This design was run with modified .lib files in place of the original ASAP7 PDK's. Gate delays, capacitances and power were changed (see the excerpt below), so these are not the results of the original ASAP7. The PDK's .lef, .gds and wire RC files are unchanged.

**src/rtl/count_ones_pkg.sv**
```systemverilog
// Shared constants and helpers for the count_ones population counter.
// Latency: n/a (package only).
// Backpressure: n/a (package only).
package count_ones_pkg;

  // Default input vector width in bits (multiple of 4, 4..64).
  localparam int DEFAULT_WIDTH = 16;

  // Width of a per-nibble count: a nibble holds 0..4 set bits.
  localparam int NIBBLE_CNT_W = 3;

  // Bits needed to represent 0..w inclusive, so an all-ones vector never wraps.
  function automatic int cnt_width(input int w);
    return $clog2(w + 1);
  endfunction

endpackage

```
**src/rtl/count_ones_nibble_popcount.sv**
```systemverilog
// Counts the set bits of one 4-bit nibble; X/Z bits count as zero.
// Latency: combinational, zero cycles.
// Backpressure: none, pure function of its input.
module nibble_popcount
  import count_ones_pkg::*;
(
  input  logic [3:0]              nib,
  output logic [NIBBLE_CNT_W-1:0] cnt
);

  // Only a definite 1 contributes; unknown bits are treated as 0.
  always_comb begin
    cnt = '0;
    for (int i = 0; i < 4; i++) begin
      if (nib[i] === 1'b1) begin
        cnt = cnt + 1'b1;
      end
    end
  end

endmodule

```
**src/rtl/count_ones.sv**
```systemverilog
// Two-stage pipelined population count of a WIDTH-bit vector.
// Latency: vec taken at edge N appears on count with out_valid after edge N+1.
// Backpressure: none; one result per cycle, each shown for exactly one cycle.
module count_ones
  import count_ones_pkg::*;
#(
  parameter int WIDTH = DEFAULT_WIDTH,
  parameter int CNT_W = cnt_width(WIDTH)
) (
  input  logic             clk,
  input  logic             rst_n,
  input  logic             in_valid,
  input  logic [WIDTH-1:0] vec,
  output logic             out_valid,
  output logic [CNT_W-1:0] count
);

  localparam int NIB    = WIDTH / 4;
  // Tree leaves rounded up to a power of two; unused leaves are tied to zero.
  localparam int LEAVES = 1 << $clog2(NIB);

  logic [NIBBLE_CNT_W-1:0] nib_cnt [NIB];
  logic [NIBBLE_CNT_W-1:0] nib_q   [NIB];
  logic                    vld_s1;
  logic [CNT_W-1:0]        tree    [1:2*LEAVES-1];
  logic [CNT_W-1:0]        sum;

  for (genvar g = 0; g < NIB; g++) begin : g_nib
    nibble_popcount u_pop (
      .nib (vec[4*g +: 4]),
      .cnt (nib_cnt[g])
    );
  end

  // Stage 1: capture per-nibble counts for qualified vectors; valid shifts every cycle.
  always_ff @(posedge clk or negedge rst_n) begin
    if (!rst_n) begin
      vld_s1 <= 1'b0;
      for (int i = 0; i < NIB; i++) begin
        nib_q[i] <= '0;
      end
    end else begin
      vld_s1 <= in_valid;
      if (in_valid) begin
        nib_q <= nib_cnt;
      end
    end
  end

  // Heap-ordered binary adder tree; every node is CNT_W wide so no carry is dropped.
  always_comb begin
    tree = '{default: '0};
    for (int i = 0; i < NIB; i++) begin
      tree[LEAVES+i] = CNT_W'(nib_q[i]);
    end
    for (int i = LEAVES - 1; i >= 1; i--) begin
      tree[i] = tree[2*i] + tree[2*i+1];
    end
    sum = tree[1];
  end

  // Stage 2: publish the sum; count holds its last value through bubbles.
  always_ff @(posedge clk or negedge rst_n) begin
    if (!rst_n) begin
      out_valid <= 1'b0;
      count     <= '0;
    end else begin
      out_valid <= vld_s1;
      if (vld_s1) begin
        count <= sum;
      end
    end
  end

endmodule

```
**config.mk**
```make
export PLATFORM = asap7
export DESIGN_NAME = count_ones
export DESIGN_NICKNAME = d
export VERILOG_FILES = /design/src/rtl/count_ones_pkg.sv /design/src/rtl/count_ones_nibble_popcount.sv /design/src/rtl/count_ones.sv
export SDC_FILE = /design/constraint.sdc
export NUM_CORES = 1
export LEC_CHECK = 0
export BUFFER_PORTS_ARGS = -buffer_cell BUFx4_ASAP7_75t_R
export CAP_MARGIN = 20
export CELL_PAD_IN_SITES_DETAIL_PLACEMENT = 1
export CELL_PAD_IN_SITES_GLOBAL_PLACEMENT = 1
export CORE_ASPECT_RATIO = 0.75
export CORE_UTILIZATION = 40
export CORNER = TC
export DETAILED_ROUTE_END_ITERATION = 7
export HOLD_SLACK_MARGIN = 10.0
export PLACE_DENSITY_LB_ADDON = 0.25
export SLEW_MARGIN = 10
export SYNTH_ARGS = -nofsm -noshare
export SYNTH_HDL_FRONTEND = slang
export SYNTH_SLANG_ARGS = --single-unit
export TC_NLDM_LIB_FILES = /design/modified/asap7sc7p5t_AO_RVT_TT_nldm_211120.lib /design/modified/asap7sc7p5t_INVBUF_RVT_TT_nldm_220122.lib /design/modified/asap7sc7p5t_OA_RVT_TT_nldm_211120.lib /design/modified/asap7sc7p5t_SIMPLE_RVT_TT_nldm_211120.lib /design/modified/asap7sc7p5t_SEQ_RVT_TT_nldm_220123.lib
```
**constraint.sdc**
```tcl
# times in ps, capacitances in fF
create_clock -name clk -period 740 [get_ports clk]
set_input_delay 0 -clock clk [delete_from_list [all_inputs] [get_ports clk]]
set_output_delay 0 -clock clk [all_outputs]
set_load 2 [all_outputs]
```
**asap7_excerpts/config.mk**
```make
# Excerpt of asap7/config.mk
# The design's config.mk overrides what is set with ?=.
export DONT_USE_CELLS          = *x1p*_ASAP7* *xp*_ASAP7*
export DONT_USE_CELLS          += SDF* ICG*
export IO_PLACER_H             ?= M4
export IO_PLACER_V             ?= M5
export MIN_ROUTING_LAYER       ?= M2
export MIN_CLK_ROUTING_LAYER   ?= M4
export MAX_ROUTING_LAYER       ?= M7
```
**asap7_excerpts/tech.lef**
```lef
# Excerpt of asap7/lef/asap7_tech_1x_201209.lef
LAYER M1
  TYPE ROUTING ;
  DIRECTION VERTICAL ;
  PITCH 0.036 ;
  WIDTH 0.018 ;
END M1
LAYER M2
  TYPE ROUTING ;
  DIRECTION HORIZONTAL ;
  WIDTH 0.018 ;
  PITCH 0.045 0.036 ;
END M2
LAYER M3
  TYPE ROUTING ;
  DIRECTION VERTICAL ;
  PITCH 0.036 ;
  WIDTH 0.018 ;
END M3
LAYER M4
  TYPE ROUTING ;
  DIRECTION HORIZONTAL ;
  PITCH 0.048 ;
  WIDTH 0.024 ;
END M4
LAYER M5
  TYPE ROUTING ;
  DIRECTION VERTICAL ;
  PITCH 0.048 ;
  WIDTH 0.024 ;
END M5
LAYER M6
  TYPE ROUTING ;
  DIRECTION HORIZONTAL ;
  PITCH 0.064 ;
  WIDTH 0.032 ;
END M6
LAYER M7
  TYPE ROUTING ;
  DIRECTION VERTICAL ;
  PITCH 0.064 ;
  WIDTH 0.032 ;
  TYPE ROUTING ;
  DIRECTION VERTICAL ;
END M7
# Excerpt of asap7/lef/asap7sc7p5t_28_R_1x_220121a.lef
SITE asap7sc7p5t
  CLASS CORE ;
  SIZE 0.054 BY 0.270 ;
END asap7sc7p5t
```
**asap7_excerpts/setRC.tcl**
```tcl
# Excerpt of asap7/setRC.tcl
# kohm/um and fF/um, for estimates until the routed wires are extracted.
set_layer_rc -layer M2 -resistance 4.62311E-02 -capacitance 1.84542E-01
set_layer_rc -layer M3 -resistance 3.63251E-02 -capacitance 1.53955E-01
set_layer_rc -layer M4 -resistance 2.03083E-02 -capacitance 1.89434E-01
set_layer_rc -layer M5 -resistance 1.93005E-02 -capacitance 1.71593E-01
set_layer_rc -layer M6 -resistance 1.18619E-02 -capacitance 1.76146E-01
set_layer_rc -layer M7 -resistance 1.25311E-02 -capacitance 1.47030E-01
set_wire_rc -signal -resistance 3.23151E-02 -capacitance 1.73323E-01
set_wire_rc -clock -resistance 5.13971E-02 -capacitance 1.44549E-01
```
**asap7_excerpts/modified/cells.lib**
```liberty
/* modified .lib: these are not the original PDK's values */
/* Excerpt of the modified library that the flow read. Cells: for some kinds of gate, the type with
   the most instances after synthesis of run 1. It also covers part of the worst setup path after
   synthesis of run 1. Delay tables are given for some arcs of that path, cut to the rows and
   columns near its slews and loads. Where several tables fit an arc's edges, the slowest sets its
   delay; tables that set no delay on this path are left out. Further tables are examples, with
   their first few index points only. All files have the units and conditions of the first. Other
   cells, attributes and tables are omitted. */
/* /design/modified/asap7sc7p5t_AO_RVT_TT_nldm_211120.lib (modified) */
library (asap7sc7p5t_AO_RVT_TT_nldm_211120) {
  delay_model : table_lookup;
  capacitive_load_unit (1,ff);
  leakage_power_unit : "1pW";
  time_unit : "1ps";
  voltage_unit : "1V";
  input_threshold_pct_fall : 50;
  input_threshold_pct_rise : 50;
  nom_voltage : 0.7;
  output_threshold_pct_fall : 50;
  output_threshold_pct_rise : 50;
  slew_lower_threshold_pct_fall : 10;
  slew_lower_threshold_pct_rise : 10;
  slew_upper_threshold_pct_fall : 90;
  slew_upper_threshold_pct_rise : 90;
  lu_table_template (delay_template_7x7_x1) {
    variable_1 : input_net_transition;
    variable_2 : total_output_net_capacitance;
  }
  cell (AO21x1_ASAP7_75t_R) {
    area : 0.08748;
    leakage_power () {
      value : 74.0131;
    }
    pin (Y) {
      direction : output;
      function : "(A1 * A2) + (B)";
      timing () {
        related_pin : "A1";
        timing_sense : positive_unate;
        timing_type : combinational;
        cell_rise (delay_template_7x7_x1) {
          index_1 ("5, 10, 20");
          index_2 ("0.72, 1.44, 2.88");
          values ( \
            "15.9871, 19.1249, 24.8267", \
            "17.0494, 20.1857, 25.8823", \
            "19.0007, 22.1403, 27.8485" \
          );
        }
      }
    }
    pin (A1) {
      direction : input;
      capacitance : 0.606067;
    }
    pin (A2) {
      direction : input;
      capacitance : 0.621322;
    }
    pin (B) {
      direction : input;
      capacitance : 0.622103;
    }
  }
}
/* /design/modified/asap7sc7p5t_INVBUF_RVT_TT_nldm_220122.lib (modified) */
library (asap7sc7p5t_INVBUF_RVT_TT_nldm_211120) {
  lu_table_template (delay_template_7x7_x1) {
    variable_1 : input_net_transition;
    variable_2 : total_output_net_capacitance;
  }
  cell (BUFx6f_ASAP7_75t_R) {
    area : 0.1458;
    leakage_power () {
      value : 221.007;
    }
    pin (Y) {
      direction : output;
      function : "A";
      timing () {
        related_pin : "A";
        timing_sense : positive_unate;
        timing_type : combinational;
        cell_rise (delay_template_7x7_x1) {
          index_1 ("5, 10");
          index_2 ("2.88, 5.76");
          values ( \
            "21.7396, 25.3234", \
            "24.3015, 27.8779" \
          );
        }
      }
    }
    pin (A) {
      direction : input;
      capacitance : 1.47953;
    }
  }
  cell (INVx1_ASAP7_75t_R) {
    area : 0.04374;
    leakage_power () {
      value : 26.6026;
    }
    pin (Y) {
      direction : output;
      function : "!A";
      timing () {
        related_pin : "A";
        timing_sense : negative_unate;
        timing_type : combinational;
        cell_fall (delay_template_7x7_x1) {
          index_1 ("40, 80");
          index_2 ("1.44, 2.88");
          values ( \
            "22.9912, 31.7123", \
            "30.5961, 42.8236" \
          );
        }
      }
    }
    pin (A) {
      direction : input;
      capacitance : 0.675722;
    }
  }
}
/* /design/modified/asap7sc7p5t_OA_RVT_TT_nldm_211120.lib (modified) */
library (asap7sc7p5t_OA_RVT_TT_nldm_211120) {
  lu_table_template (delay_template_7x7_x1) {
    variable_1 : input_net_transition;
    variable_2 : total_output_net_capacitance;
  }
  cell (OA21x2_ASAP7_75t_R) {
    area : 0.10206;
    leakage_power () {
      value : 87.1328;
    }
    pin (Y) {
      direction : output;
      function : "(A1 * B) + (A2 * B)";
      timing () {
        related_pin : "B";
        timing_sense : positive_unate;
        timing_type : combinational;
        when : "(A1 * !A2)";
        cell_rise (delay_template_7x7_x1) {
          index_1 ("20, 40");
          index_2 ("1.44, 2.88");
          values ( \
            "27.251, 31.2147", \
            "31.6388, 35.6507" \
          );
        }
      }
    }
    pin (A1) {
      direction : input;
      capacitance : 0.709996;
    }
    pin (A2) {
      direction : input;
      capacitance : 0.74866;
    }
    pin (B) {
      direction : input;
      capacitance : 0.732997;
    }
  }
}
/* /design/modified/asap7sc7p5t_SIMPLE_RVT_TT_nldm_211120.lib (modified) */
library (asap7sc7p5t_SIMPLE_RVT_TT_nldm_211120) {
  lu_table_template (delay_template_7x7_x1) {
    variable_1 : input_net_transition;
    variable_2 : total_output_net_capacitance;
  }
  power_lut_template (power_template_7x7_x1) {
    variable_1 : input_transition_time;
    variable_2 : total_output_net_capacitance;
  }
  cell (AND2x2_ASAP7_75t_R) {
    area : 0.08748;
    pin (Y) {
      direction : output;
      function : "(A * B)";
      timing () {
        related_pin : "A";
        timing_sense : positive_unate;
        timing_type : combinational;
        cell_fall (delay_template_7x7_x1) {
          index_1 ("80, 160");
          index_2 ("1.44, 2.88");
          values ( \
            "47.0508, 50.901", \
            "62.7474, 67.0089" \
          );
        }
      }
    }
    pin (A) {
      direction : input;
      capacitance : 0.647657;
    }
    pin (B) {
      direction : input;
      capacitance : 0.705271;
    }
  }
  cell (AND4x1_ASAP7_75t_R) {
    area : 0.10206;
    leakage_power () {
      value : 38.6937;
    }
    pin (Y) {
      direction : output;
      function : "(A * B * C * D)";
    }
    pin (A) {
      direction : input;
      capacitance : 0.796791;
    }
    pin (B) {
      direction : input;
      capacitance : 0.740378;
    }
    pin (C) {
      direction : input;
      capacitance : 0.736067;
    }
    pin (D) {
      direction : input;
      capacitance : 0.760824;
    }
  }
  cell (FAx1_ASAP7_75t_R) {
    area : 0.20412;
    leakage_power () {
      value : 123.07;
    }
    pin (CON) {
      direction : output;
      function : "(!A * !B) + (!A * !CI) + (!B * !CI)";
      timing () {
        related_pin : "CI";
        timing_sense : negative_unate;
        timing_type : combinational;
        when : "(!A * B)";
        cell_rise (delay_template_7x7_x1) {
          index_1 ("10, 20, 40, 80");
          index_2 ("0.72, 1.44, 2.88, 5.76");
          values ( \
            "28.9041, 37.2637, 53.7237, 86.6069", \
            "33.25, 41.7352, 58.1727, 90.9979", \
            "42.4551, 51.2408, 67.686, 100.304", \
            "55.3549, 67.1905, 86.7223, 119.635" \
          );
        }
      }
      internal_power () {
        related_pin : "CI";
        when : "(!A * B)";
        rise_power (power_template_7x7_x1) {
          index_1 ("5, 10");
          index_2 ("0.72, 1.44");
          values ( \
            "0.115862, 0.116312", \
            "0.115043, 0.115439" \
          );
        }
      }
    }
    pin (SN) {
      direction : output;
      function : "(A * B * !CI) + (A * !B * CI) + (!A * B * CI) + (!A * !B * !CI)";
    }
    pin (A) {
      direction : input;
      capacitance : 2.2837;
    }
    pin (B) {
      direction : input;
      capacitance : 2.49589;
    }
    pin (CI) {
      direction : input;
      capacitance : 1.86807;
    }
  }
  cell (NAND2x1_ASAP7_75t_R) {
    area : 0.08748;
    leakage_power () {
      value : 53.8289;
    }
    pin (Y) {
      direction : output;
      function : "(!A) + (!B)";
      timing () {
        related_pin : "B";
        timing_sense : negative_unate;
        timing_type : combinational;
        cell_rise (delay_template_7x7_x1) {
          index_1 ("20, 40, 80");
          index_2 ("0.72, 1.44");
          values ( \
            "15.5708, 19.6325", \
            "20.7978, 26.3394", \
            "28.2587, 35.9149" \
          );
        }
      }
    }
    pin (A) {
      direction : input;
      capacitance : 0.950576;
    }
    pin (B) {
      direction : input;
      capacitance : 0.950718;
    }
  }
  cell (NOR2x1_ASAP7_75t_R) {
    area : 0.08748;
    leakage_power () {
      value : 37.7489;
    }
    pin (Y) {
      direction : output;
      function : "(!A * !B)";
      timing () {
        related_pin : "A";
        timing_sense : negative_unate;
        timing_type : combinational;
        cell_rise (delay_template_7x7_x1) {
          index_1 ("5, 10");
          index_2 ("0.72, 1.44, 2.88");
          values ( \
            "13.9592, 18.179, 26.4922", \
            "16.2207, 20.4739, 28.8302" \
          );
        }
      }
    }
    pin (A) {
      direction : input;
      capacitance : 1.15156;
    }
    pin (B) {
      direction : input;
      capacitance : 1.16976;
    }
  }
  cell (OR3x1_ASAP7_75t_R) {
    area : 0.08748;
    leakage_power () {
      value : 34.5753;
    }
    pin (Y) {
      direction : output;
      function : "(A) + (B) + (C)";
      timing () {
        related_pin : "A";
        timing_sense : positive_unate;
        timing_type : combinational;
        cell_rise (delay_template_7x7_x1) {
          index_1 ("5, 10, 20");
          index_2 ("0.72, 1.44, 2.88");
          values ( \
            "17.4292, 21.4382, 29.0567", \
            "19.6243, 23.6257, 31.2563", \
            "23.3906, 27.4017, 35.0407" \
          );
        }
      }
    }
    pin (A) {
      direction : input;
      capacitance : 0.863603;
    }
    pin (B) {
      direction : input;
      capacitance : 0.807471;
    }
    pin (C) {
      direction : input;
      capacitance : 0.807888;
    }
  }
  cell (TIEHIx1_ASAP7_75t_R) {
    area : 0.04374;
    leakage_power () {
      value : 0.657625;
    }
    pin (H) {
      direction : output;
      function : "1";
    }
  }
  cell (XNOR2x2_ASAP7_75t_R) {
    area : 0.16038;
    leakage_power () {
      value : 113.538;
    }
    pin (Y) {
      direction : output;
      function : "(A * B) + (!A * !B)";
      timing () {
        related_pin : "A";
        timing_sense : positive_unate;
        timing_type : combinational;
        when : "B";
        cell_rise (delay_template_7x7_x1) {
          index_1 ("5, 10, 20");
          index_2 ("1.44, 2.88");
          values ( \
            "20.1097, 23.5035", \
            "21.17, 24.5633", \
            "23.2345, 26.6166" \
          );
        }
      }
      internal_power () {
        related_pin : "B";
        when : "!A";
        rise_power (power_template_7x7_x1) {
          index_1 ("5, 10, 20");
          index_2 ("1.44, 2.88, 5.76");
          values ( \
            "0.323196, 0.328369, 0.333452", \
            "0.320583, 0.325542, 0.330439", \
            "0.316735, 0.321694, 0.32687" \
          );
        }
      }
    }
    pin (A) {
      direction : input;
      capacitance : 0.953202;
    }
    pin (B) {
      direction : input;
      capacitance : 0.921541;
    }
  }
}
/* /design/modified/asap7sc7p5t_SEQ_RVT_TT_nldm_220123.lib (modified) */
library (asap7sc7p5t_SEQ_RVT_TT_nldm_220123) {
  lu_table_template (delay_template_7x7) {
    variable_1 : input_net_transition;
    variable_2 : total_output_net_capacitance;
  }
  power_lut_template (passive_power_template_7x1) {
    variable_1 : input_transition_time;
  }
  cell (DFFASRHQNx1_ASAP7_75t_R) {
    area : 0.37908;
    leakage_power () {
      value : 135.621;
    }
    pin (QN) {
      direction : output;
      function : "IQN";
      timing () {
        related_pin : "CLK";
        timing_sense : non_unate;
        timing_type : rising_edge;
        cell_rise (delay_template_7x7) {
          index_1 ("5, 10, 20");
          index_2 ("1.44, 2.88, 5.76");
          values ( \
            "72.2849, 83.202, 101.259", \
            "74.4904, 85.4149, 103.473", \
            "78.8074, 89.7202, 107.772" \
          );
        }
      }
    }
    pin (CLK) {
      direction : input;
      capacitance : 0.573995;
      internal_power () {
        when : "(!D * !RESETN * !SETN * !QN)";
        rise_power (passive_power_template_7x1) {
          index_1 ("5, 10");
          values ( \
            "0.162879, 0.161106" \
          );
        }
      }
    }
    pin (D) {
      direction : input;
      capacitance : 0.696482;
    }
    pin (RESETN) {
      direction : input;
      capacitance : 0.91734;
    }
    pin (SETN) {
      direction : input;
      capacitance : 1.33852;
    }
    ff (IQN,IQNN) {
      clear : "!SETN";
      clocked_on : "CLK";
      next_state : "!D";
      preset : "!RESETN";
    }
  }
}
```
(results with the modified .lib)
---- The excerpt's cells in the synthesized netlist of run 1 ----
instances and area
  library cell                   number  area of all instances (um2)
  DFFASRHQNx1                    19      7.203
  INVx1                          13      0.569
  XNOR2x2                        9       1.443
  NOR2x1                         9       0.787
  OA21x2                         7       0.714
  FAx1                           6       1.225
  AO21x1                         6       0.525
  NAND2x1                        6       0.525
  AND4x1                         4       0.408
  OR3x1                          4       0.350
  AND2x2                         3       0.262
  BUFx6f                         1       0.146
  TIEHIx1                        1       0.044
  types not in the excerpt (10)  26      3.674
  total                          114     17.875

---- Worst setup path after synthesis of run 1, arc by arc ----
Ideal clock, no wire load.
launch
  path kind ............................... reg2reg
  clock arrival at the launching flip-flop .. 0.0 ps
arc by arc
  library cell  pins       edge in and out  input transition (ps)  fanout  output load (fF)  arc delay (ps)
  DFFASRHQNx1   CLK to QN  rise to rise     0.0                    2       2.03              74.5
  INVx1         A to Y     rise to fall     40.5                   1       2.50              29.5
  FAx1          B to CON   fall to rise     33.1                   1       2.49              62.8
  FAx1          CON to SN  rise to fall     92.4                   1       1.87              50.9
  FAx1          CI to CON  fall to rise     69.3                   3       3.46              88.3
  FAx1          CON to SN  rise to fall     125.1                  3       2.74              68.3
  AND2x2        A to Y     fall to fall     106.4                  1       1.87              53.4
  FAx1          CI to CON  fall to rise     16.6                   1       0.95              34.5
  FAx1          CON to SN  rise to fall     88.1                   1       0.95              38.5
  NAND2x1       B to Y     fall to rise     67.3                   1       0.73              26.0
  OA21x2        B to Y     rise to rise     28.1                   1       0.70              27.0
end of the path
  arrival ................................. 553.7 ps
  data required time ...................... 714.8 ps
  path slack .............................. 161.1 ps

(results with the modified .lib)
==> flow_summary.toml, run 1 <==
[outcome]
status = "complete, no violations"

[synth]
synth_top_area_cell = "DFFASRHQNx1"
yosys_warnings = 1
syn_area_um2 = 17.9
ys_ff_latch = 19
synthDistinctLibCells = 23
yosysTopAreaCellShare_pct = 40.3
synthCells = 114
yosysSeqAreaShare_pct = 40.3
synth.area.top_cells = "DFFASRHQNx1, XNOR2x2, FAx1"
syn_avg_cell_area_um2 = 0.157

[placed_design]
place_ws_ps = 113
dp_hpwl_um = 243
place_inst = 196
gp_congestion = 0.489
port_buffers = 24

[power]
intPower_uw = 46.7
seqPwrFrac_pct = 26.3
irDropWorstVdd_v = 0.00109
p_sw_uw = 43.9
clkPwrFrac_pct = 16.1
power.density_nw_per_um2 = 3530
power_frac_comb_pct = 57.6
switching_share_pct = 48.4
power_uw = 90.6
p_leak_uw = 0.00891

[sta]
worstMarginPinSlew_ps = 178
fin_tns_setup_ps = 0
period_share_pct = 85.7
min_period_ps = 634
max_slew_margin_pct = 44.2
skew_ps = 6.10
fmax_mhz = 1580
rsz0062_at_grt = "false"
hold_viol = 0
finalSetupViolations = 0
report.final.slew_viol_count = 0
layout_setup_ws_ps = 106

[routing]
wire_per_inst_um = 1.43
ant_nets = 0
wirelength_um = 350
drc = 0
first_pass_iters = 3
vias_per_cell = 5.28
first_iter_violations = 23
vias = 1294

[layout]
mostFrequentLayoutCells = "BUFx2, BUFx4, DFFASRHQNx1, TIEHIx1, INVx1"
fin_cells = 245
layout_commonest_cell = "BUFx2"
areaGrowthSynthToFinish_pct = 43.6
drive_gt1_share_pct = 52.7
nets = 229
nFillCells = 329
antennaDiodeCount = 0

[clock_tree]
cts_setup_buffers = 0
clk_latency_ps = 75
ctsResizeCount = 0
clk_pin_slew_worst_paths_ps = 55
clockBufferDepth = 2
cts.sinks = 19
cts_made_buffers = 3
cts_tree = "done"
htreeDepth = 1
clock-root-buffer = "BUFx2"

[hold_path]
hp-class = "input pin to flop"

[worst_setup_path]
worst_ep_arrival_time_ps = 692
cp_data_required_time_ps = 798
cp-start-kind = "flop"
critPathKind = "flop to flop"
cp-end-kind = "flop"
reg2reg_slack_ps = 106
cp_max_fo = 3

[floorplan]
start_util_pct = 41.1
num_rows = 21
die_w_um = 9.72
die_area_um2 = 75.7
io_pins = 25
coreArea_um2 = 43.5
die_h_um = 7.79

[grt]
groute.layer.m2.usage_pct = 11.6
globalRoutem4Util_pct = 2.37
grt_pass1_vias = 1375
grt_pass1_wl_um = 607
grt_overflow = 0
grt_use_m3_pct = 14.2
grt_use_total_pct = 6.23
grt.busiest_layer = "M3"
grt_max_degree = 20

[flow_run]
max_cap_violations = 0
## timing repair
action	CTS	global route
hold endpoints to repair	32	0
hold buffers	45	0
endpoints found under the setup margin	0	0
## power by group through the flow
stage / logic [uW] / registers, uW / clock network [uW]
2_1_floorplan: 36.7 / 23.8 / 0
3_3_place_gp: 47.3 / 24.4 / 0
3_5_place_dp: 48.3 / 24.5 / 0
4_1_cts: 52.4 / 23.9 / 15.0
5_1_grt: 55.0 / 24.1 / 15.7
6_report: 52.2 / 23.8 / 14.6
## worst paths after layout
check | from | endpoint | depth (start not counted)
max in group asynchronous | rst_n | nib_q[4] | 4
hold reg to reg | count[0] | count[0] | 2
setup / recovery | nib_q[4] | count[2] | 7
hold / removal | in_valid | nib_q[9] | 4
min in group asynchronous | rst_n | count[1] | 4
setup reg to reg | nib_q[4] | count[2] | 7
## cells in the mapped netlist
cell,count
NAND2x1,6
INVx3,1
MAJx2,4
OA21x2,7
AO31x2,1
OR2x2,1
BUFx6f,1
AND2x2,3
DFFASRHQNx1,19
INVx1,13
NOR3x1,4
OAI22x1,4
XNOR2x2,9
TIEHIx1,1
FAx1,6
XOR2x2,7
OR3x1,4
AO22x1,2
AO21x1,6
AND4x1,4
INVx2,1
BUFx3,1
NOR2x1,9
## area by class of cell
cell class              instances  area, um2  share of cell area, %
flip-flops and latches         19       7.20                   28.1
clock buffers                   4      0.292                   1.14
tie cells                      19      0.831                   3.24
repair buffers                 69       5.73                   22.3
inverters                      15      0.700                   2.73
multi-input cells              77       9.70                   37.8
well taps                      42       1.22                   4.77
## sequential cells by signal, summed over array words and instances (netlist names)
signal / count
nib_q: 12
count: 5
out_valid: 1
vld_s1: 1
## routing by layer
layer,up-vias,routed length [um],part of all wire [%]
M1,517,-,-
M2,721,126,36
M3,43,187,53
M4,13,21,6.0
M5,0,15,4.3
M6,0,0,0
M7,-,0,0
## per-stage QoR
step | cell area [um2] | hold slack (ps) | util (%)
after floorplan | 18.7 | -27.1 | -
after global placement | 22.1 | 21.3 | 50.8
after detailed placement | 22.1 | 21.1 | 50.8
after CTS | 25.7 | 12.3 | 59.1
after global routing | 25.7 | 14.1 | 59.1
final | 25.7 | 16.4 | 59.1
## cells by family after synthesis
family | count (synthesis) | share of synthesized area (%)
buffers and inverters | 17 | 5.22
XOR/XNOR | 16 | 14.4
other | 1 | 0.245
AO/OA/AOI/OAI | 20 | 13.0
adder cells (fa/ha/maj) | 10 | 9.79
flip-flops | 19 | 40.3
AND/OR/NAND/NOR | 31 | 17.1
## worst max-delay path, cell delays in order (launching register included)
cell and delay (ps):
DFFASRHQNx1 98, INVx1 31, FAx1 118, FAx1 176, AND2x2 59, FAx1 78
NAND2x1 27, OA21x2 27
Power figures use the tool's default switching activity.
==> run 2, diff against run 1 <==
- CORE_UTILIZATION: 40 -> 45
(results with the modified .lib)
==> run 2 against run 1 <==
Sequential cell count is the same. Clock skew shrank 0.50 ps. Via count grew 7.1%.
==> flow_summary.toml, run 2 (synthesized netlist as in run 1, its figures left out) <==
[routing]
vias = 1386
wirelength_um = 438
vias_per_cell = 5.75
first_iter_violations = 13
wire_per_inst_um = 1.82
first_pass_iters = 2
ant_nets = 0
drc = 0

[layout]
mostFrequentLayoutCells = "BUFx2, BUFx4, DFFASRHQNx1, TIEHIx1, INVx1"
final_util_pct = 68.9
drive_gt1_share_pct = 52.7
regMostFlops = "nib_q"
top_regs = "nib_q: 12 flops, count: 5 flops"
areaGrowthSynthToFinish_pct = 43.0
nFillCells = 300
antennaDiodeCount = 0
nets = 229
largest_reg_flops = 12
layout_commonest_cell = "BUFx2"

[grt]
grt.busiest_layer = "M3"
grt_max_degree = 20
globalRoutem4Util_pct = 2.22
grt_use_m3_pct = 19.4
grt_pass1_wl_um = 730
groute.layer.m2.usage_pct = 16.0
grt_pass1_vias = 1433
grt_overflow = 0
grt_use_total_pct = 8.29

[placed_design]
port_buffers = 24
gp_congestion = 0.485
place_ws_ps = 117
dp_hpwl_um = 240

[worst_setup_path]
worst_path_most_repeated_cell = "FAx1"
rr_startpoint = "nib_q[4]"
cp_slowest_cell = "FAx1"
worst_ep_arrival_time_ps = 699
crit_chain = "INVx1 > FAx1 > FAx1 > AND2x2 > FAx1 > NAND2x1 > OA21x2"
crit_end = "count[2]"
cp-end-kind = "flop"
cp-start-kind = "flop"
crit_path_start = "nib_q[4]"
slowest_delay_ps = 180
cp_max_fo = 3
critPathKind = "flop to flop"
reg2reg_slack_ps = 98
reg2reg_to = "count[2]"
cp_data_required_time_ps = 798
reg2reg_depth = 7

[sta]
hold_viol = 0
finalSetupViolations = 0
rsz0062_at_grt = "false"
holdWs_ps = 19.8
report.final.slew_viol_count = 0
min_period_ps = 642
fmax_mhz = 1560
layout_setup_ws_ps = 98.5
skew_ps = 5.60
period_share_pct = 86.7
max_slew_margin_pct = 42.7
worstMarginPinSlew_ps = 183
fin_tns_setup_ps = 0

[clock_tree]
cts_setup_buffers = 0
cts_tree = "done"
clk_latency_ps = 75
hold_buffers = 45
htreeDepth = 1
clockBufferDepth = 2
cts_made_buffers = 3
clk_pin_slew_worst_paths_ps = 57
cts.sinks = 19
ctsResizeCount = 0
clock-root-buffer = "BUFx2"

[flow_run]
max_cap_violations = 0

[floorplan]
num_rows = 19
start_util_pct = 48.2
coreArea_um2 = 37.1
die_area_um2 = 69.2
die_h_um = 7.46
io_pins = 25
die_w_um = 9.28

[hold_path]
hp-class = "input pin to flop"

[power]
clkPwrFrac_pct = 16.0
p_leak_uw = 0.00891
power_frac_comb_pct = 58.0
power.density_nw_per_um2 = 3590
power_uw = 91.7
seqPwrFrac_pct = 26.0
irDropWorstVdd_v = 0.00117
p_sw_uw = 45.0
switching_share_pct = 49.0
intPower_uw = 46.7

[outcome]
status = "complete, no violations"
==> run 2: cell counts in the layout (fill, tap and decap cells not counted) <==
Identical to the previous run, type by type.
==> run 2: area by class of cell <==
type | instances | area, um2 | share of cell area [%]
Inverter | 15 | 0.700 | 2.74
Sequential cell | 19 | 7.20 | 28.2
Clock buffer | 4 | 0.292 | 1.14
Tap cell | 38 | 1.11 | 4.34
Tie cell | 19 | 0.831 | 3.25
Multi-Input combinational cell | 77 | 9.70 | 37.9
Timing Repair Buffer | 69 | 5.73 | 22.4
==> run 2: stage by stage <==
stage	cells	cell area, um2
finish	241	25.6
global route	241	25.6
CTS	241	25.6
detailed placement	192	22.0
global placement	192	22.0
floorplan	132	18.7
==> run 2: worst min-delay path by stage <==
stage	from	to	slack [ps]	depth (start not counted)
3_3_place_gp	rst_n	count[3]	21	1
2_1_floorplan	rst_n	count[0]	-27	0
5_1_grt	in_valid	nib_q[9]	20	4
6_report	in_valid	nib_q[9]	20	4
4_1_cts	in_valid	nib_q[9]	14	4
3_5_place_dp	rst_n	count[3]	21	1
==> run 2: power groups by stage <==
stage | Combinational (uW) | Clock [uW] | Sequential, uW
2_1_floorplan | 36.7 | 0 | 23.8
3_3_place_gp | 47.2 | 0 | 24.2
3_5_place_dp | 48.1 | 0 | 24.4
4_1_cts | 52.2 | 14.8 | 23.8
5_1_grt | 55.9 | 15.5 | 24.1
6_report | 53.2 | 14.7 | 23.8
==> run 2: routing by layer <==
| layer | wire length [um] | share of wire, % |
|---|---|---|
| M7 | 0 | 0 |
| M2 | 147 | 34 |
| M5 | 12 | 2.7 |
| M6 | 0 | 0 |
| M3 | 243 | 55 |
| M4 | 33 | 7.5 |
==> run 2: worst max-delay path: cells and delay by family (launching register included) <==
| family | cells | cell delay, ps |
|---|---|---|
| AOI/OAI and AO/OA | 1 | 28 |
| adders and majority gates | 3 | 379 |
| buffers and inverters | 1 | 31 |
| DFF | 1 | 97 |
| and+or+nand+nor | 2 | 89 |
